==> src/rtl/mem_stage_hs_if.sv <==
`default_nettype none
// ============================================================================
//  Module   : mem_stage_hs_if
//  Purpose  : Bundle of the EX->MEM inputs, data-memory handshake and
//             MEM/WB outputs of the mem_stage_hs pipeline stage.
//  Modports : master - upstream / memory / testbench side (drives inputs)
//             slave  - the mem_stage_hs stage itself
//  Revision : 1.0 - initial release
// ============================================================================
interface mem_stage_hs_if #(
  parameter int XLEN   = 32,
  parameter int CTRL_W = 64
);
  localparam int MBE_W = XLEN / 8;

  // EX/MEM side
  logic              in_valid;
  logic [XLEN-1:0]   pc_in;
  logic [31:0]       instr_in;
  logic [CTRL_W-1:0] ctrl_in;
  logic [XLEN-1:0]   alu_in;
  logic [XLEN-1:0]   rs2_in;
  logic              br_en_in;
  logic              mem_read_in;
  logic              mem_write_in;
  logic [2:0]        funct3_in;
  logic              stall_in;

  // data-memory handshake
  logic [XLEN-1:0]   data_rdata;
  logic              data_resp;
  logic [XLEN-1:0]   data_addr;
  logic [XLEN-1:0]   data_wdata;
  logic [MBE_W-1:0]  data_mbe;
  logic              data_read;
  logic              data_write;

  // hazard / MEM/WB side
  logic              stall_out;
  logic              out_valid;
  logic [XLEN-1:0]   pc_out;
  logic [XLEN-1:0]   pc_plus4_out;
  logic [31:0]       instr_out;
  logic [CTRL_W-1:0] ctrl_out;
  logic [XLEN-1:0]   alu_out;
  logic [XLEN-1:0]   rdata_out;
  logic [XLEN-1:0]   br_en_out;
  logic              misalign_out;

  modport master (
    output in_valid, pc_in, instr_in, ctrl_in, alu_in, rs2_in, br_en_in,
           mem_read_in, mem_write_in, funct3_in, stall_in, data_rdata, data_resp,
    input  data_addr, data_wdata, data_mbe, data_read, data_write, stall_out,
           out_valid, pc_out, pc_plus4_out, instr_out, ctrl_out, alu_out,
           rdata_out, br_en_out, misalign_out
  );

  modport slave (
    input  in_valid, pc_in, instr_in, ctrl_in, alu_in, rs2_in, br_en_in,
           mem_read_in, mem_write_in, funct3_in, stall_in, data_rdata, data_resp,
    output data_addr, data_wdata, data_mbe, data_read, data_write, stall_out,
           out_valid, pc_out, pc_plus4_out, instr_out, ctrl_out, alu_out,
           rdata_out, br_en_out, misalign_out
  );
endinterface
`default_nettype wire

==> src/rtl/mem_stage_hs.sv <==
`default_nettype none
// ============================================================================
//  Module   : mem_stage_hs
//  Purpose  : MEM pipeline stage between EX and WB. Issues a multi-cycle
//             data-memory request and stalls until data_resp, extracts and
//             extends byte/half/word loads, aligns store lanes, flags
//             misaligned accesses and honours WB back-pressure (stall_in).
//  Ports    : clk          - clock, all state on posedge
//             rst_n        - synchronous active-low reset
//             bus          - mem_stage_hs_if.slave (EX inputs, memory
//                            handshake, stall_out, MEM/WB registered outputs)
//             timeout_err  - sticky watchdog flag (MEM_STAGE_TIMEOUT_EN only)
//  Options  : MEM_STAGE_TIMEOUT_EN - adds a WAIT-state watchdog of TMO_CYC
//             cycles that abandons the access and raises timeout_err.
//  Revision : 1.0 - initial release
// ============================================================================
module mem_stage_hs #(
  parameter int XLEN    = 32,
  parameter int MBE_W   = XLEN / 8,
  parameter int CTRL_W  = 64,
  parameter int TMO_CYC = 255
) (
  input  wire logic     clk,
  input  wire logic     rst_n,
  mem_stage_hs_if.slave bus
`ifdef MEM_STAGE_TIMEOUT_EN
  ,
  output logic          timeout_err
`endif
);

  localparam logic [1:0] S_IDLE = 2'd0;
  localparam logic [1:0] S_WAIT = 2'd1;
  localparam logic [1:0] S_HOLD = 2'd2;

  logic [1:0]        state_q, state_d;
  logic [XLEN-1:0]   hold_q;

  logic              valid_q;
  logic [XLEN-1:0]   pc_q, pc4_q, alu_q, rdata_q;
  logic [31:0]       instr_q;
  logic [CTRL_W-1:0] ctrl_q;
  logic              br_q, mis_q;

  logic              w_mem_op, w_size_b, w_size_h, w_size_w, w_sign, w_misalign;
  logic              w_req, w_stall, w_rd, w_wr, w_hold_ld, w_tmo;
  logic [MBE_W-1:0]  w_mbe;
  logic [XLEN-1:0]   w_wdata, w_src, w_ext;
  logic [7:0]        w_byte;
  logic [15:0]       w_half;

  // ---------------------------------------------------------------- decode
  assign w_mem_op   = bus.mem_read_in | bus.mem_write_in;
  assign w_size_b   = (bus.funct3_in[1:0] == 2'b00);
  assign w_size_h   = (bus.funct3_in[1:0] == 2'b01);
  assign w_size_w   = bus.funct3_in[1];
  assign w_sign     = ~bus.funct3_in[2];
  assign w_misalign = w_mem_op &
                      ((w_size_h & bus.alu_in[0]) |
                       (w_size_w & (bus.alu_in[1:0] != 2'b00)));

  // ------------------------------------------------------------- watchdog
`ifdef MEM_STAGE_TIMEOUT_EN
  localparam int CNT_W = $clog2(TMO_CYC + 1);
  logic [CNT_W-1:0] tmo_cnt_q;
  logic             tmo_err_q;
  logic             w_tmo_hit;

  assign w_tmo_hit = (tmo_cnt_q == CNT_W'(TMO_CYC - 1));
  // Abandon only when WB can accept, so the retiring bubble-free result is
  // actually captured in the output register.
  assign w_tmo     = (state_q == S_WAIT) & ~bus.data_resp & ~bus.stall_in & w_tmo_hit;

  always_ff @(posedge clk) begin
    if (!rst_n) begin
      tmo_cnt_q <= '0;
      tmo_err_q <= 1'b0;
    end else begin
      if ((state_q == S_WAIT) && !bus.data_resp) begin
        if (!w_tmo_hit) tmo_cnt_q <= tmo_cnt_q + 1'b1;
      end else begin
        tmo_cnt_q <= '0;
      end
      if (w_tmo) tmo_err_q <= 1'b1;
    end
  end

  assign timeout_err = tmo_err_q;
`else
  assign w_tmo = 1'b0;
`endif

  // --------------------------------------------------------- state register
  always_ff @(posedge clk) begin
    if (!rst_n) begin
      state_q <= S_IDLE;
      hold_q  <= '0;
    end else begin
      state_q <= state_d;
      if (w_hold_ld) hold_q <= bus.data_rdata;
    end
  end

  // -------------------------------------------------------- next-state logic
  always_comb begin
    state_d = state_q;
    case (state_q)
      S_IDLE: begin
        if (w_req && !bus.data_resp)                     state_d = S_WAIT;
        else if (w_req && bus.data_resp && bus.stall_in) state_d = S_HOLD;
      end
      S_WAIT: begin
        if (bus.data_resp) state_d = bus.stall_in ? S_HOLD : S_IDLE;
        else if (w_tmo)    state_d = S_IDLE;
      end
      S_HOLD: begin
        if (!bus.stall_in) state_d = S_IDLE;
      end
      default: state_d = S_IDLE;
    endcase
  end

  // ------------------------------------------------------------ FSM outputs
  always_comb begin
    // No request in HOLD: the response is already latched.
    w_req     = bus.in_valid & w_mem_op & ~w_misalign & (state_q != S_HOLD) & ~w_tmo;
    // HOLD & stall_in is covered by the stall_in term.
    w_stall   = bus.stall_in | (w_req & ~bus.data_resp);
    // Requests drop in the same cycle reset is asserted.
    w_rd      = rst_n & w_req & bus.mem_read_in;
    w_wr      = rst_n & w_req & bus.mem_write_in;
    w_hold_ld = w_req & bus.data_resp & bus.stall_in;
  end

  // ----------------------------------------------------- store lane steering
  always_comb begin
    w_mbe   = '0;
    w_wdata = bus.rs2_in;
    if (w_size_b) begin
      w_wdata = {(XLEN/8){bus.rs2_in[7:0]}};
    end else if (w_size_h) begin
      w_wdata = {(XLEN/16){bus.rs2_in[15:0]}};
    end
    if (w_wr) begin
      if (w_size_b)      w_mbe = MBE_W'(1) << bus.alu_in[1:0];
      else if (w_size_h) w_mbe = MBE_W'(3) << bus.alu_in[1:0];
      else               w_mbe = MBE_W'(15);
    end
  end

  // ------------------------------------------------------ load extraction
  always_comb begin
    w_src = (state_q == S_HOLD) ? hold_q : bus.data_rdata;
    case (bus.alu_in[1:0])
      2'd0:    w_byte = w_src[7:0];
      2'd1:    w_byte = w_src[15:8];
      2'd2:    w_byte = w_src[23:16];
      default: w_byte = w_src[31:24];
    endcase
    w_half = bus.alu_in[1] ? w_src[31:16] : w_src[15:0];
    w_ext  = '0;
    // Misaligned, abandoned and non-load instructions retire with zero data.
    if (bus.mem_read_in && !w_misalign && !w_tmo) begin
      if (w_size_b)      w_ext = {{(XLEN-8){w_sign & w_byte[7]}}, w_byte};
      else if (w_size_h) w_ext = {{(XLEN-16){w_sign & w_half[15]}}, w_half};
      else               w_ext = w_src;
    end
  end

  // ------------------------------------------------------- MEM/WB register
  always_ff @(posedge clk) begin
    if (!rst_n) begin
      valid_q <= 1'b0;
      pc_q    <= '0;
      pc4_q   <= '0;
      instr_q <= '0;
      ctrl_q  <= '0;
      alu_q   <= '0;
      rdata_q <= '0;
      br_q    <= 1'b0;
      mis_q   <= 1'b0;
    end else if (!bus.stall_in) begin
      if (w_stall) begin
        valid_q <= 1'b0;                 // memory wait: insert a bubble
      end else begin
        valid_q <= bus.in_valid;
        pc_q    <= bus.pc_in;
        pc4_q   <= bus.pc_in + XLEN'(4);
        instr_q <= bus.instr_in;
        ctrl_q  <= bus.ctrl_in;
        alu_q   <= bus.alu_in;
        rdata_q <= w_ext;
        br_q    <= bus.br_en_in;
        mis_q   <= w_misalign;
      end
    end
  end

  // ------------------------------------------------------------ outputs
  assign bus.data_addr    = {bus.alu_in[XLEN-1:2], 2'b00};
  assign bus.data_wdata   = w_wdata;
  assign bus.data_mbe     = w_mbe;
  assign bus.data_read    = w_rd;
  assign bus.data_write   = w_wr;
  assign bus.stall_out    = w_stall;
  assign bus.out_valid    = valid_q;
  assign bus.pc_out       = pc_q;
  assign bus.pc_plus4_out = pc4_q;
  assign bus.instr_out    = instr_q;
  assign bus.ctrl_out     = ctrl_q;
  assign bus.alu_out      = alu_q;
  assign bus.rdata_out    = rdata_q;
  assign bus.br_en_out    = {{(XLEN-1){1'b0}}, br_q};
  assign bus.misalign_out = mis_q;

endmodule
`default_nettype wire

==> src/flat_wrapper.sv <==
// flat-port wrapper written by rule: the top's interface ports become plain ports
module mem_stage_hs_flat 
#(
  parameter int XLEN    = 32,
  parameter int MBE_W   = XLEN / 8,
  parameter int CTRL_W  = 64,
  parameter int TMO_CYC = 255
)
  (clk, rst_n, bus_in_valid, bus_pc_in, bus_instr_in, bus_ctrl_in, bus_alu_in, bus_rs2_in, bus_br_en_in, bus_mem_read_in, bus_mem_write_in, bus_funct3_in, bus_stall_in, bus_data_rdata, bus_data_resp, bus_data_addr, bus_data_wdata, bus_data_mbe, bus_data_read, bus_data_write, bus_stall_out, bus_out_valid, bus_pc_out, bus_pc_plus4_out, bus_instr_out, bus_ctrl_out, bus_alu_out, bus_rdata_out, bus_br_en_out, bus_misalign_out);
  mem_stage_hs_if #(.XLEN(XLEN), .CTRL_W(CTRL_W)) bus_i ();
  input  wire logic clk;
  input  wire logic rst_n;
  input wire logic [$bits(bus_i.in_valid)-1:0] bus_in_valid;
  input wire logic [$bits(bus_i.pc_in)-1:0] bus_pc_in;
  input wire logic [$bits(bus_i.instr_in)-1:0] bus_instr_in;
  input wire logic [$bits(bus_i.ctrl_in)-1:0] bus_ctrl_in;
  input wire logic [$bits(bus_i.alu_in)-1:0] bus_alu_in;
  input wire logic [$bits(bus_i.rs2_in)-1:0] bus_rs2_in;
  input wire logic [$bits(bus_i.br_en_in)-1:0] bus_br_en_in;
  input wire logic [$bits(bus_i.mem_read_in)-1:0] bus_mem_read_in;
  input wire logic [$bits(bus_i.mem_write_in)-1:0] bus_mem_write_in;
  input wire logic [$bits(bus_i.funct3_in)-1:0] bus_funct3_in;
  input wire logic [$bits(bus_i.stall_in)-1:0] bus_stall_in;
  input wire logic [$bits(bus_i.data_rdata)-1:0] bus_data_rdata;
  input wire logic [$bits(bus_i.data_resp)-1:0] bus_data_resp;
  output wire logic [$bits(bus_i.data_addr)-1:0] bus_data_addr;
  output wire logic [$bits(bus_i.data_wdata)-1:0] bus_data_wdata;
  output wire logic [$bits(bus_i.data_mbe)-1:0] bus_data_mbe;
  output wire logic [$bits(bus_i.data_read)-1:0] bus_data_read;
  output wire logic [$bits(bus_i.data_write)-1:0] bus_data_write;
  output wire logic [$bits(bus_i.stall_out)-1:0] bus_stall_out;
  output wire logic [$bits(bus_i.out_valid)-1:0] bus_out_valid;
  output wire logic [$bits(bus_i.pc_out)-1:0] bus_pc_out;
  output wire logic [$bits(bus_i.pc_plus4_out)-1:0] bus_pc_plus4_out;
  output wire logic [$bits(bus_i.instr_out)-1:0] bus_instr_out;
  output wire logic [$bits(bus_i.ctrl_out)-1:0] bus_ctrl_out;
  output wire logic [$bits(bus_i.alu_out)-1:0] bus_alu_out;
  output wire logic [$bits(bus_i.rdata_out)-1:0] bus_rdata_out;
  output wire logic [$bits(bus_i.br_en_out)-1:0] bus_br_en_out;
  output wire logic [$bits(bus_i.misalign_out)-1:0] bus_misalign_out;
  assign bus_i.in_valid = bus_in_valid;
  assign bus_i.pc_in = bus_pc_in;
  assign bus_i.instr_in = bus_instr_in;
  assign bus_i.ctrl_in = bus_ctrl_in;
  assign bus_i.alu_in = bus_alu_in;
  assign bus_i.rs2_in = bus_rs2_in;
  assign bus_i.br_en_in = bus_br_en_in;
  assign bus_i.mem_read_in = bus_mem_read_in;
  assign bus_i.mem_write_in = bus_mem_write_in;
  assign bus_i.funct3_in = bus_funct3_in;
  assign bus_i.stall_in = bus_stall_in;
  assign bus_i.data_rdata = bus_data_rdata;
  assign bus_i.data_resp = bus_data_resp;
  assign bus_data_addr = bus_i.data_addr;
  assign bus_data_wdata = bus_i.data_wdata;
  assign bus_data_mbe = bus_i.data_mbe;
  assign bus_data_read = bus_i.data_read;
  assign bus_data_write = bus_i.data_write;
  assign bus_stall_out = bus_i.stall_out;
  assign bus_out_valid = bus_i.out_valid;
  assign bus_pc_out = bus_i.pc_out;
  assign bus_pc_plus4_out = bus_i.pc_plus4_out;
  assign bus_instr_out = bus_i.instr_out;
  assign bus_ctrl_out = bus_i.ctrl_out;
  assign bus_alu_out = bus_i.alu_out;
  assign bus_rdata_out = bus_i.rdata_out;
  assign bus_br_en_out = bus_i.br_en_out;
  assign bus_misalign_out = bus_i.misalign_out;
  mem_stage_hs #(.XLEN(XLEN), .MBE_W(MBE_W), .CTRL_W(CTRL_W), .TMO_CYC(TMO_CYC)) u_core (.clk(clk), .rst_n(rst_n), .bus(bus_i));
endmodule
==> config.mk <==
export PLATFORM = asap7
export DESIGN_NAME = mem_stage_hs_flat
export DESIGN_NICKNAME = d
export VERILOG_FILES = /design/src/rtl/mem_stage_hs_if.sv /design/src/rtl/mem_stage_hs.sv /design/src/flat_wrapper.sv
export SDC_FILE = /design/constraint.sdc
export NUM_CORES = 1
export LEC_CHECK = 0
export ABC_AREA = 1
export BUFFER_PORTS_ARGS = -buffer_cell BUFx2_ASAP7_75t_R
export CAP_MARGIN = 10
export CORE_AREA = 1 1 25 25.2
export CORNER = TC
export DETAILED_ROUTE_END_ITERATION = 12
export DIE_AREA = 0 0 26 26.2
export GPL_TIMING_DRIVEN = 1
export MAX_ROUTING_LAYER = M5
export PLACE_DENSITY_LB_ADDON = 0.05
export SLEW_MARGIN = 20
export SYNTH_ARGS = -nofsm -noshare
export SYNTH_HDL_FRONTEND = slang
export SYNTH_SLANG_ARGS = --single-unit
==> constraint.sdc <==
# times in ps, capacitances in fF
create_clock -name clk -period 370 [get_ports clk]
set_clock_uncertainty 15 [all_clocks]
set_input_delay 74 -clock clk [delete_from_list [all_inputs] [get_ports clk]]
set_output_delay 74 -clock clk [all_outputs]
set_load 1 [all_outputs]
# After elaboration in Yosys (flattened, before gate mapping)
# Cells that the tools add are included.
dict set report word_totals {
  wordCells 75
  out_inout_bits 329
  input_bits 235
  reg_bits 261
}
dict set report op_classes {
  n_bitwise 22
  mux 18
  n_shift 2
  n_reduce_logical 12
  addsub 1
  eq_ne 9
}
# op n
set op_table {}
lappend op_table {{32-bit two-way mux} 6}
lappend op_table {{32-bit by 3-bit adder with 32-bit output, second input constant} 1}
lappend op_table {{8-bit case mux with 3 select lines} 1}
lappend op_table {{16-bit two-way mux} 1}
lappend op_table {{1-bit AND} 14}
lappend op_table {{4-bit two-way mux} 3}
lappend op_table {{2-bit two-way mux} 5}
lappend op_table {{2-bit by 1-bit == test with 1-bit output, second input constant} 3}
lappend op_table {{2-bit logical NOT} 3}
lappend op_table {{2-bit != test, second input constant} 3}
lappend op_table {{2-bit case mux with 3 select lines} 1}
lappend op_table {{1-bit NOT} 5}
lappend op_table {{2-bit == test, second input constant} 2}
lappend op_table {{1-bit logical AND} 4}
lappend op_table {{1-bit by 2-bit left shift with 4-bit output, first input constant} 1}
lappend op_table {{2-bit by 2-bit left shift with 4-bit output, first input constant} 1}
lappend op_table {{3-bit by 1-bit != test with 1-bit output, second input constant} 1}
lappend op_table {{1-bit OR} 3}
lappend op_table {{3-bit AND reduction} 1}
lappend op_table {{1-bit logical NOT} 2}
lappend op_table {{2-bit AND reduction} 1}
lappend op_table {{2-bit nonzero test} 1}
lappend op_table {{1-bit two-way mux} 1}

# Logic depth before layout (Yosys ltp)
# Gate-level depths: netlist (run 1).
dict set report logic_depth {
  word_depth 12
  mapped_depth 11
  ltp_nobuf 9
}

# Least setup slack after synthesis (run 1)
# OpenSTA, ideal clock, no wires.
dict set report synth_timing {
  path_kind {in2out}
  startpoint {input bus_alu_in[1]}
  endpoint {output bus_stall_out}
  required_ps 281.0
  arrival_time_ps 253.7
  path_buffers 3
  setup_slack_ps 27.3
  stages 7
  path_cell_list {BUFx2 -> INVx2 -> OA21x2 -> OAI21x1 -> OAI21x1 -> BUFx2 -> BUFx3}
}
dict set report synth_via {
  elab_chain_cells 9
}
# item line_no
set synth_rtl {}
lappend synth_rtl {{start: declaration} flat_wrapper.sv:17} ;# input wire logic [$bits(bus_i.alu_in)-1:0] bus_alu_in;
lappend synth_rtl {{2-bit nonzero test} mem_stage_hs.sv:60} ;# (w_size_w & (bus.alu_in[1:0] != 2'b00)));
lappend synth_rtl {{1-bit AND} mem_stage_hs.sv:60}
lappend synth_rtl {{1-bit OR} mem_stage_hs.sv:59} ;# ((w_size_h & bus.alu_in[0]) |
lappend synth_rtl {{1-bit AND} mem_stage_hs.sv:58} ;# assign w_misalign = w_mem_op &
lappend synth_rtl {{1-bit NOT} mem_stage_hs.sv:126} ;# w_req = bus.in_valid & w_mem_op & ~w_misalign & (state_q != S_HOLD) & ~w_tmo;
lappend synth_rtl {{1-bit AND (2 in series)} mem_stage_hs.sv:126}
lappend synth_rtl {{1-bit AND} mem_stage_hs.sv:128} ;# w_stall = bus.stall_in | (w_req & ~bus.data_resp);
lappend synth_rtl {{1-bit OR} mem_stage_hs.sv:128}
lappend synth_rtl {{end: declaration} flat_wrapper.sv:31} ;# output wire logic [$bits(bus_i.stall_out)-1:0] bus_stall_out;
# No other way between the ends.

# Worst setup path after layout (run 1)
dict set report layout_timing {
  startpoint {register u_core.state_q[0]}
  endpoint {output bus_data_mbe[3]}
}
dict set report layout_via {
  elab_chain_cells 5
}
# item line_no
set layout_rtl {}
lappend layout_rtl {{start: declaration} mem_stage_hs.sv:36} ;# logic [1:0] state_q, state_d;
lappend layout_rtl {{start signal: assignment} mem_stage_hs.sv:99} ;# state_q <= state_d;
lappend layout_rtl {{2-bit != test} mem_stage_hs.sv:126}
lappend layout_rtl {{1-bit AND} mem_stage_hs.sv:126}
lappend layout_rtl {{1-bit AND (2 in series)} mem_stage_hs.sv:131} ;# w_wr = rst_n & w_req & bus.mem_write_in;
lappend layout_rtl {{4-bit two-way mux} mem_stage_hs.sv:144} ;# if (w_wr) begin
lappend layout_rtl {{end: declaration} flat_wrapper.sv:28} ;# output wire logic [$bits(bus_i.data_mbe)-1:0] bus_data_mbe;
# No other way between the ends.

==> out/results.ini, run 1 <==
[run_status]
status=finished with violations
violations=setup timing

[routing]
viasPerCell=6.693
post_drt_wl_per_cell_um=2.511
first_pass_iters=4
num_vias=15830
drt_wl_total_mm=5.939
remaining_drc_errors=0
drt-initial-drc-count=245
final_antenna_net_count=0

[critical_path]
cp_top_family=simple AND/OR/NAND/NOR gates
path_max_fanout=5
r2r_end=u_core.bus.instr_out[20]$_SDFFE_PN0P_
slowest_delay_ps=57
path_depth=8
critPathSlowestCell=DFFHQNx1
crit_path_cell_trace=INVx2, NOR2x1, NOR2x1, OAI21x1, INVx2, AND3x4, OA21x2, BUFx3
criticalPathCategory=reg2out
reg2reg_from=u_core.state_q[0]$_SDFFE_PN0P_
r2r_cells=11
cp-endpoint=bus_data_mbe[3]
cp-start-kind=flip-flop
crit_start=u_core.state_q[0]$_SDFFE_PN0P_
worstPathArrival_ps=294
critPathCaptureType=output pin
r2r_setup_slack_ps=16
cp.required_ps=281
path_buf_inv=3

[clock_network]
root_buffer=BUFx8
clockBufferDepth=3
cts_made_buffers=17
clk_pin_slew_worst_paths_ps=21
cts_tree=built
ctsHtreeMaxLevel=1
clk_latency_ps=90
clock_sinks=259

[floorplan]
core.rowCount=89
core_um2=574.8
initial_utilization_pct=34.70
ios=564
dieArea_um2=681.2
die_h_um=26.20
fp.dieW_um=26

[layout]
finalNetCount=2412
final_cell_mix=BUFx2 (559), OA21x2 (377), INVx1 (260)
drive_gt1_share_pct=51.39
antenna_cells=0
final_common_cell=BUFx2
area_delta_synth_final_pct=25.18
fin_util_pct=43.44

[hold_path]
hold_path_class=in2reg

[power]
pwr_density_cell_mw_per_mm2=8548
p_leak_uw=0.2229
intPower_uw=1526
switching_share_pct=28.51
ir_drop_uv=3267
clkPwrFrac_pct=32.1
p_comb_share_pct=24.8
seqPwrFrac_pct=43.1
p_sw_uw=608.5

[timing]
tightestPinTransition_ps=177.6
holdWs_ps=6.066
finalSetupViolations=6
post-route-worst-setup-slack_ps=-12.71
max_slew_margin_pct=44.50
drv_slew=0
hold_violations=0
fmax_mhz=2613
fin_crit_sh_pct=103.4
layout_min_cycle_time_ps=382.7
rsz0062_at_grt=true

[place]
gp_congestion=0.6269
port_buffers=530
dp_slack_ps=5.522
hpwl_mm=4.654

[logic_synthesis]
ys_types=28
netlist_area_um2=199.5
synth-seq-cells=259
synth_cells=1667
ys_warn_count=1
yosys-top-cells-area=DFFHQNx1 (38%), OA21x2 (19%), AOI21x1 (8.5%)
ys_seq_area_share_pct=37.86
synth_area_per_cell_um2=0.1197
synth_top_cell_by_area=DFFHQNx1
synth_top_area_share_pct=37.86

[flow_run]
cap_violations=0

[global_routing]
grt_usage_pct=13.11
grt_max_degree=59
grt.overflow.total=0
grt_pass1_vias=14650
grt_pass1_wl_mm=8.636

layout make-up:
| class | instances | area (um2) |
|---|---|---|
| tie cells | 33 | 1.443 |
| clock inverters | 5 | 0.9331 |
| flip-flops and latches | 259 | 75.52 |
| multi-input cells | 957 | 98.62 |
| fillers | 3050 | 325.1 |
| inverters | 268 | 11.91 |
| repair buffers | 641 | 49.75 |
| clock buffers | 24 | 6.328 |
| well taps | 178 | 5.190 |
worst register-to-register path, stage by stage, from the launching register on:
cell and delay (ps):
DFFHQNx1 57, INVx2 14, NOR2x1 16, NOR2x1 16, OAI21x1 16, BUFx3 22
OAI21x1 17, BUFx6f 23, BUFx3 29, BUFx6f 35, OA21x2 55, OA21x2 22
Yosys cell counts:
library cell,number
AND2x2,43
AND3x1,20
AND4x1,12
AO21x1,63
AO221x1,8
AO22x1,1
AOI211x1,6
AOI21x1,145
AOI22x1,2
BUFx2,164
BUFx3,17
BUFx6f,1
DFFHQNx1,259
INVx1,262
INVx2,6
NAND2x1,112
NAND3x1,11
NOR2x1,59
NOR2x2,2
NOR3x1,2
OA211x2,3
OA21x2,377
OAI21x1,46
OR2x2,3
OR3x1,25
TIELOx1,1
XNOR2x2,3
XOR2x2,14
sequential cells by signal, summed over array words and instances, names as in the netlist:
register                 cells
u_core.bus.alu_out          32
u_core.hold_q               32
u_core.br_q                  1
u_core.bus.rdata_out        32
u_core.bus.pc_out           30
u_core.bus.ctrl_out         64
u_core.bus.pc_plus4_out     32
u_core.bus.misalign_out      1
u_core.bus.instr_out        32
u_core.bus.out_valid         1
u_core.state_q               2
metrics by stage:
step	instances	power (uW)	area (um2)	setup TNS (ps)
after floorplan	1699	1295	200.9	0
after global placement	2294	1470	239.1	0
after detailed placement	2294	1468	239.1	0
after CTS	2360	2150	249.3	-106.3
after global routing	2365	2198	249.7	-154.3
final	2365	2134	249.7	-62.53
power groups by stage:
stage	Clock, uW	Sequential (uW)	Combinational, uW
2_1_floorplan	0	945	350
3_3_place_gp	0	947	523
3_5_place_dp	0	946	522
4_1_cts	696	921	534
5_1_grt	720	920	558
6_report	685	920	530
worst min path at each step:
| stage | slack, ps | startpoint | depth (start not counted) | endpoint |
|---|---|---|---|---|
| finish | 6 | bus_ctrl_in[58] | 3 | u_core.bus.ctrl_out[58]$_SDFFE_PN0P_ |
| global route | 0.5 | bus_pc_in[1] | 3 | u_core.bus.pc_plus4_out[1]$_SDFFE_PN0P_ |
| CTS | 2 | bus_ctrl_in[52] | 3 | u_core.bus.ctrl_out[52]$_SDFFE_PN0P_ |
| detailed placement | 40 | u_core.hold_q[23]$_SDFFE_PN0P_ | 1 | u_core.hold_q[23]$_SDFFE_PN0P_ |
| global placement | 40 | u_core.hold_q[23]$_SDFFE_PN0P_ | 1 | u_core.hold_q[23]$_SDFFE_PN0P_ |
| floorplan | 38 | u_core.hold_q[15]$_SDFFE_PN0P_ | 1 | u_core.hold_q[15]$_SDFFE_PN0P_ |
layer usage:
layer	share of wire [%]	wire (um)	GRT usage [%]
M2	43	2527	24.68
M3	42	2510	18.23
M4	9.2	546	3.315
M5	6.0	355	3.292
M6	0	0	-
M7	0	0	-
logic make-up (layout without fill, tap and decap cells):
logic type | Yosys count | in the layout | share of synthesized area (%)
AO/OA/AOI/OAI | 651 | 651 | 34.72
buffers and inverters | 450 | 938 | 12.73
AND/OR/NAND/NOR | 289 | 289 | 13.30
flip-flops | 259 | 259 | 37.86
XOR/XNOR | 17 | 17 | 1.367
other | 1 | 33 | 0.02193
what timing repair did:
item | CTS | global route
resized for setup | 9 | 0
setup endpoints to repair | 7 | 7
pin swaps | 3 | 2
hold buffers | 30 | 5
endpoints found under the hold margin | 30 | 5
setup buffers | 8 | 0
Power figures use the tool's default switching activity.
==> inputs of run 2 (changes only) <==
--- a/config.mk
+++ b/config.mk
@@ -8,13 +8,13 @@
 export ABC_AREA = 1
 export BUFFER_PORTS_ARGS = -buffer_cell BUFx2_ASAP7_75t_R
 export CAP_MARGIN = 10
-export CORE_AREA = 1 1 25 25.2
+export CORE_AREA = 1 1 20.7 20.9
 export CORNER = TC
 export DETAILED_ROUTE_END_ITERATION = 12
-export DIE_AREA = 0 0 26 26.2
+export DIE_AREA = 0 0 21.7 21.9
 export GPL_TIMING_DRIVEN = 1
 export MAX_ROUTING_LAYER = M5
-export PLACE_DENSITY_LB_ADDON = 0.05
+export PLACE_DENSITY = 0.79
 export SLEW_MARGIN = 20
 export SYNTH_ARGS = -nofsm -noshare
 export SYNTH_HDL_FRONTEND = slang
==> run 2 against run 1 <==
The run still ends with setup timing unresolved. Cell count up 7.4%. Via count increased by 10%. Global-route usage is 4.7 points higher. Worst setup slack lost 20 ps. Largest power group unchanged. Highest routed layer unchanged. Hold slack worse by 0.42 ps. First-iteration DRC count up 17%. Total power increased by 1.5%.
==> out/results.ini, run 2 (same netlist as run 1, synthesis figures left out) <==
[routing]
drt-initial-drc-count=287  ; +17%
post_drt_wl_per_cell_um=2.209  ; -12%
first_pass_iters=5  ; +1
num_vias=17430  ; +10%
viasPerCell=6.861  ; +2.5%
wl_m2_mm=2.073  ; -18%
remaining_drc_errors=0  ; unchanged
drt_wl_total_mm=5.610  ; -5.5%
m3_length_mm=2.610  ; +4.0%
final_antenna_net_count=0  ; unchanged
wl_m4_um=631  ; +16%

[timing]
fmax_mhz=2480  ; -5.1%
drv_slew=0  ; unchanged
fin_crit_sh_pct=109.0  ; +5.5 points
rsz0062_at_grt=true
holdWs_ps=5.647  ; -0.4188 ps
tightestPinTransition_ps=113.1  ; -64.49 ps
max_slew_margin_pct=64.65  ; +20 points
layout_min_cycle_time_ps=403.2  ; +20.44 ps
hold_violations=0  ; unchanged
post-route-worst-setup-slack_ps=-33.15  ; -20.44 ps
finalSetupViolations=7  ; +1

[power]
ir_drop_uv=3206  ; -1.9%
p_leak_uw=0.2346  ; +5.2%
p_total_uw=2166  ; +1.5%
pwr_density_cell_mw_per_mm2=8252  ; -3.5%

[layout]
stdcell_count=2540  ; +7.4%
area_delta_synth_final_pct=31.56
antenna_cells=0  ; unchanged
finalNetCount=2606  ; +8.0%
final_common_cell=BUFx2
drive_gt1_share_pct=55.68  ; +4.3 points
largest_register_ff_count=64  ; unchanged
stdcell_area_um2=262.4  ; +5.1%
final_cell_mix=BUFx2 (756), OA21x2 (377), INVx1 (259), DFFHQNx1 (259), AOI21x1 (145)

[clock_network]
clk_latency_ps=104  ; +14 ps
clockBufferDepth=3  ; unchanged
ctsHtreeMaxLevel=1  ; unchanged
cts_tree=built
clk_pin_slew_worst_paths_ps=17  ; -4 ps
clock_sinks=259  ; unchanged
root_buffer=BUFx4
cts_made_buffers=31  ; +14

[global_routing]
grtUsagem2_pct=31.38  ; +6.7 points
grt_pass1_wl_mm=8.558  ; -0.90%
busiest_layer=M2
grt_usage_pct=17.81  ; +4.7 points
grt_pass1_vias=16340  ; +12%
grt_util_m3_pct=27.17  ; +8.9 points
grtUsagem4_pct=4.070  ; +0.76 points
grt.overflow.total=0  ; unchanged
grt_max_degree=59  ; unchanged

[place]
dp_slack_ps=-0.1860  ; -5.708 ps
dp_cells=2254  ; -1.7%
placed_cell_area_um2=237.2  ; -0.78%
gp_congestion=0.6740  ; +7.5%
hpwl_mm=4.153  ; -11%
port_buffers=530  ; unchanged

[critical_path]
criticalPathCategory=reg2out
cp.required_ps=281  ; about the same
critPathCaptureType=output pin
worstPathArrival_ps=314  ; +20 ps
cp-start-kind=flip-flop
path_max_fanout=5  ; unchanged

[flow_run]
cap_violations=0  ; unchanged

[floorplan]
dieArea_um2=475.2  ; -30%
ios=564  ; unchanged
core.rowCount=73  ; -18%
die_h_um=21.90  ; -16%
core_um2=387.4  ; -33%
fp.dieW_um=21.70  ; -17%
initial_utilization_pct=51.49  ; +17 points

[run_status]
status=finished with violations
violations=setup timing

[hold_path]
hold_path_class=in2reg

run 2: cell count changes in the layout (fill, tap and decap cells not counted), sizes merged:
cell / delta
BUF: +210
CKINVDC: -2
INV: -1
run 2: path summary, 6_finish.rpt:
path	from	end	slack, ps	cells past startpoint
worst max-delay path	u_core.state_q[0]$_SDFFE_PN0P_	bus_data_mbe[1]	-33	8
worst min-delay path	bus_pc_in[16]	u_core.bus.pc_out[16]$_SDFFE_PN0P_	6	3
worst max register to register	u_core.state_q[1]$_SDFFE_PN0P_	u_core.bus.rdata_out[19]$_SDFFE_PN0P_	4	10
worst min register to register	u_core.hold_q[15]$_SDFFE_PN0P_	u_core.hold_q[15]$_SDFFE_PN0P_	42	1
run 2: through the flow:
stage / utilization (%) / setup TNS (ps)
global placement: 61.23 / 0
finish: 67.74 / -199.0
detailed placement: 61.23 / -0.6086
CTS: 67.58 / -181.8
floorplan: - / 0
global route: 67.74 / -297.2
run 2: timing repair:
action,4_1_cts,5_1_grt
resized for setup,11,1
pin swaps,2,1
setup buffers,7,0
hold endpoints to repair,187,9
endpoints found under the setup margin,10,14
hold buffers,215,8
run 2: layout make-up:
type	count	area, um2
multi-input cells	957	98.68
clock buffers	54	7.800
well taps	146	4.257
clock inverters	2	0.1458
tie cells	33	1.443
inverters	268	11.93
flip-flops and latches	259	75.52
repair buffers	821	62.65
fillers	1814	125.0
run 2: power breakdown:
part	leakage [uW]	switching [uW]	total [uW]	internal (uW)
registers	0.0584	20.1	921	901
logic	0.166	278	561	283
clock network	0.0103	299	684	384
total	0.235	598	2170	1570
run 2: worst max-delay path, stage by stage (launching register included):
cell and delay, ps:
DFFHQNx1 60, INVx2 18, NOR2x2 13, NOR2x1 15
OAI21x1 19, INVx2 15, AND3x4 30, OA21x2 23
BUFx3 17
run 2: metal layers:
metal | vias to the layer above | share of wire (%)
M7 | - | 0
M6 | 0 | 0
M5 | 0 | 5.3
M4 | 336 | 11
M3 | 1326 | 47
M2 | 9058 | 37
M1 | 6707 | -
==> inputs of run 3 (changes only) <==
--- a/config.mk
+++ b/config.mk
@@ -12,7 +12,7 @@
 export CORNER = TC
 export DETAILED_ROUTE_END_ITERATION = 12
 export DIE_AREA = 0 0 21.7 21.9
-export GPL_TIMING_DRIVEN = 1
+export GPL_TIMING_DRIVEN = 0
 export MAX_ROUTING_LAYER = M5
 export PLACE_DENSITY = 0.79
 export SLEW_MARGIN = 20
==> run 3 against run 2 <==
The run still ends with setup timing unresolved. Worst setup slack got worse by 5.1 ps. Non-clock buffer count increased by 177. Combinational power rose by 5.7%. Cell area increased by 4.3%. Core utilization increased by 2.9 points. Critical path depth is the same. Routed wire length is 8.5% higher. Maximum frequency is 1.2% lower. Cell count is 6.7% higher. Largest power group unchanged. Critical endpoint is now bus_data_mbe[0]. Die area stayed put.
==> out/results.ini, run 3 (same netlist as run 1, synthesis figures left out) <==
[run_status]
status=finished with violations
violations=setup timing

[routing]
final_antenna_net_count=0  ; unchanged
remaining_drc_errors=0  ; unchanged
viasPerCell=6.759  ; -1.5%
num_vias=18330  ; +5.2%
first_pass_iters=4  ; -1
drt-initial-drc-count=277  ; -3.5%
drt_wl_total_mm=6.087  ; +8.5%
post_drt_wl_per_cell_um=2.245  ; +1.7%

[global_routing]
grt_max_degree=19  ; -68%
grt_pass1_wl_mm=9.196  ; +7.5%
grt_util_m3_pct=30.37  ; +3.2 points
grt.overflow.total=0  ; unchanged
grt_usage_pct=19.43  ; +1.6 points
busiest_layer=M2
grtUsagem2_pct=32.52  ; +1.1 points
grt_pass1_vias=17290  ; +5.8%
grtUsagem4_pct=4.708  ; +0.64 points

[timing]
hold_violations=0  ; unchanged
post-route-worst-setup-slack_ps=-38.23  ; -5.080 ps
max_slew_margin_pct=65.64  ; +0.99 points
tightestPinTransition_ps=110.0  ; -3.161 ps
drv_slew=0  ; unchanged
fin_crit_sh_pct=110.3  ; +1.4 points
finalSetupViolations=7  ; unchanged
layout_min_cycle_time_ps=408.2  ; +5.080 ps
rsz0062_at_grt=true
fmax_mhz=2450  ; -1.2%

[flow_run]
cap_violations=0  ; unchanged

[clock_network]
cts_tree=built
root_buffer=BUFx4
cts_made_buffers=31  ; unchanged
ctsHtreeMaxLevel=1  ; unchanged
clock_sinks=259  ; unchanged
clk_pin_slew_worst_paths_ps=17  ; about the same
clockBufferDepth=3  ; unchanged
clk_latency_ps=108  ; +5 ps

[power]
p_leak_uw=0.2465  ; +5.1%
p_total_uw=2213  ; +2.2%
ir_drop_uv=3132  ; -2.3%
pwr_density_cell_mw_per_mm2=8083  ; -2.1%

[place]
dp_cells=2371  ; +5.2%
hpwl_mm=4.664  ; +12%
gp_congestion=0.6847  ; +1.6%
port_buffers=526  ; -0.75%

[critical_path]
path_max_fanout=5  ; unchanged
reg2reg_from=u_core.state_q[0]$_SDFFE_PN0P_
r2r_cells=12  ; +2
critPathSlowestCell=DFFHQNx1
crit_path_frequent_cell=INVx2
slowest_delay_ps=60  ; about the same
worstPathArrival_ps=319  ; +5 ps
cp.required_ps=281  ; about the same
cp-start-kind=flip-flop
criticalPathCategory=reg2out
crit_path_cell_trace=INVx2, NOR2x2, NOR2x1, OAI21x1, INVx2, AND3x4, OA21x2, BUFx3
r2r_setup_slack_ps=5  ; about the same
critPathCaptureType=output pin
r2r_end=u_core.bus.ctrl_out[48]$_SDFFE_PN0P_

[hold_path]
worstHoldStart=bus_alu_in[23]
hold_path_class=in2reg
holdPathStages=4  ; +1
hold_end=u_core.bus.alu_out[23]$_SDFFE_PN0P_

[floorplan]
dieArea_um2=475.2  ; unchanged
ios=564  ; unchanged
core_um2=387.4  ; unchanged
core.rowCount=73  ; unchanged
initial_utilization_pct=51.49  ; unchanged
fp.dieW_um=21.70  ; unchanged
die_h_um=21.90  ; unchanged

[layout]
finalNetCount=2783  ; +6.8%
largest_register_ff_count=64  ; unchanged
antenna_cells=0  ; unchanged
drive_gt1_share_pct=58.67  ; +3.0 points
final_common_cell=BUFx2
final_cell_mix=BUFx2 (946), OA21x2 (377), INVx1 (260)
area_delta_synth_final_pct=37.25
stdcell_count=2711  ; +6.7%

## run 3: cell count changes in the layout (fill, tap and decap cells not counted), sizes merged
cell and delta:
BUF +172, INV -1
## run 3: area by class of cell
| cell class | count | area, um2 |
|---|---|---|
| sequential | 259 | 75.54 |
| fill | 1871 | 113.7 |
| inverter | 268 | 11.84 |
| tie | 33 | 1.443 |
| timing repair buffer | 818 | 60.07 |
| clock buffer | 49 | 7.757 |
| tap | 146 | 4.257 |
| buffer | 180 | 14.01 |
| multi-input combinational | 957 | 98.74 |
| clock inverter | 1 | 0.1166 |
## run 3: critical path: cells and delay by family (launching register included)
| family | cells | cell delay [ps] |
|---|---|---|
| AO/OA/AOI/OAI | 2 | 42 |
| flip-flops | 1 | 60 |
| buffers and inverters | 3 | 49 |
| AND/OR/NAND/NOR | 3 | 57 |
## run 3: layer usage
metal	up-vias	routed length (um)	part of all wire [%]
M3	1472	2847	47
M6	0	0	0
M2	9426	2113	35
M1	7055	-	-
M7	-	0	0
M4	372	764	13
M5	0	361	5.9
## run 3: worst max-delay path by stage
stage | startpoint | end | slack [ps]
4_1_cts | u_core.state_q[0]$_SDFFE_PN0P_ | bus_data_mbe[0] | -40
6_report | u_core.state_q[0]$_SDFFE_PN0P_ | bus_data_mbe[0] | -38
5_1_grt | u_core.state_q[0]$_SDFFE_PN0P_ | bus_data_mbe[0] | -53
3_5_place_dp | bus_alu_in[1] | bus_stall_out | -38
2_1_floorplan | bus_alu_in[1] | bus_stall_out | 27
3_3_place_gp | bus_alu_in[1] | bus_stall_out | -39
## run 3: metrics by stage
step	setup TNS (ps)	setup WS [ps]	instance area, um2	hold WS (ps)	util [%]
3_3_place_gp	-3614	-38.59	243.5	39.61	62.84
3_5_place_dp	-4369	-38.17	243.5	40.04	62.84
5_1_grt	-524.3	-53.33	273.8	-0.1397	70.66
2_1_floorplan	0	27.32	200.9	38.44	-
4_1_cts	-242.7	-39.50	269.9	0.1454	69.66
6_report	-240.4	-38.23	273.8	6.565	70.66
## run 3: power by group
| group | switching, uW | total, uW | internal [uW] |
|---|---|---|---|
| Combinational | 291 | 593 | 302 |
| Clock | 301 | 698 | 397 |
| Sequential | 20.1 | 921 | 901 |
| Total | 612 | 2210 | 1600 |
## run 3: what timing repair did
action,4_1_cts,5_1_grt
hold endpoints to repair,207,37
pin swaps,2,2
setup buffers,9,7
resized for setup,16,29
setup endpoints to repair,127,38
hold buffers,239,37
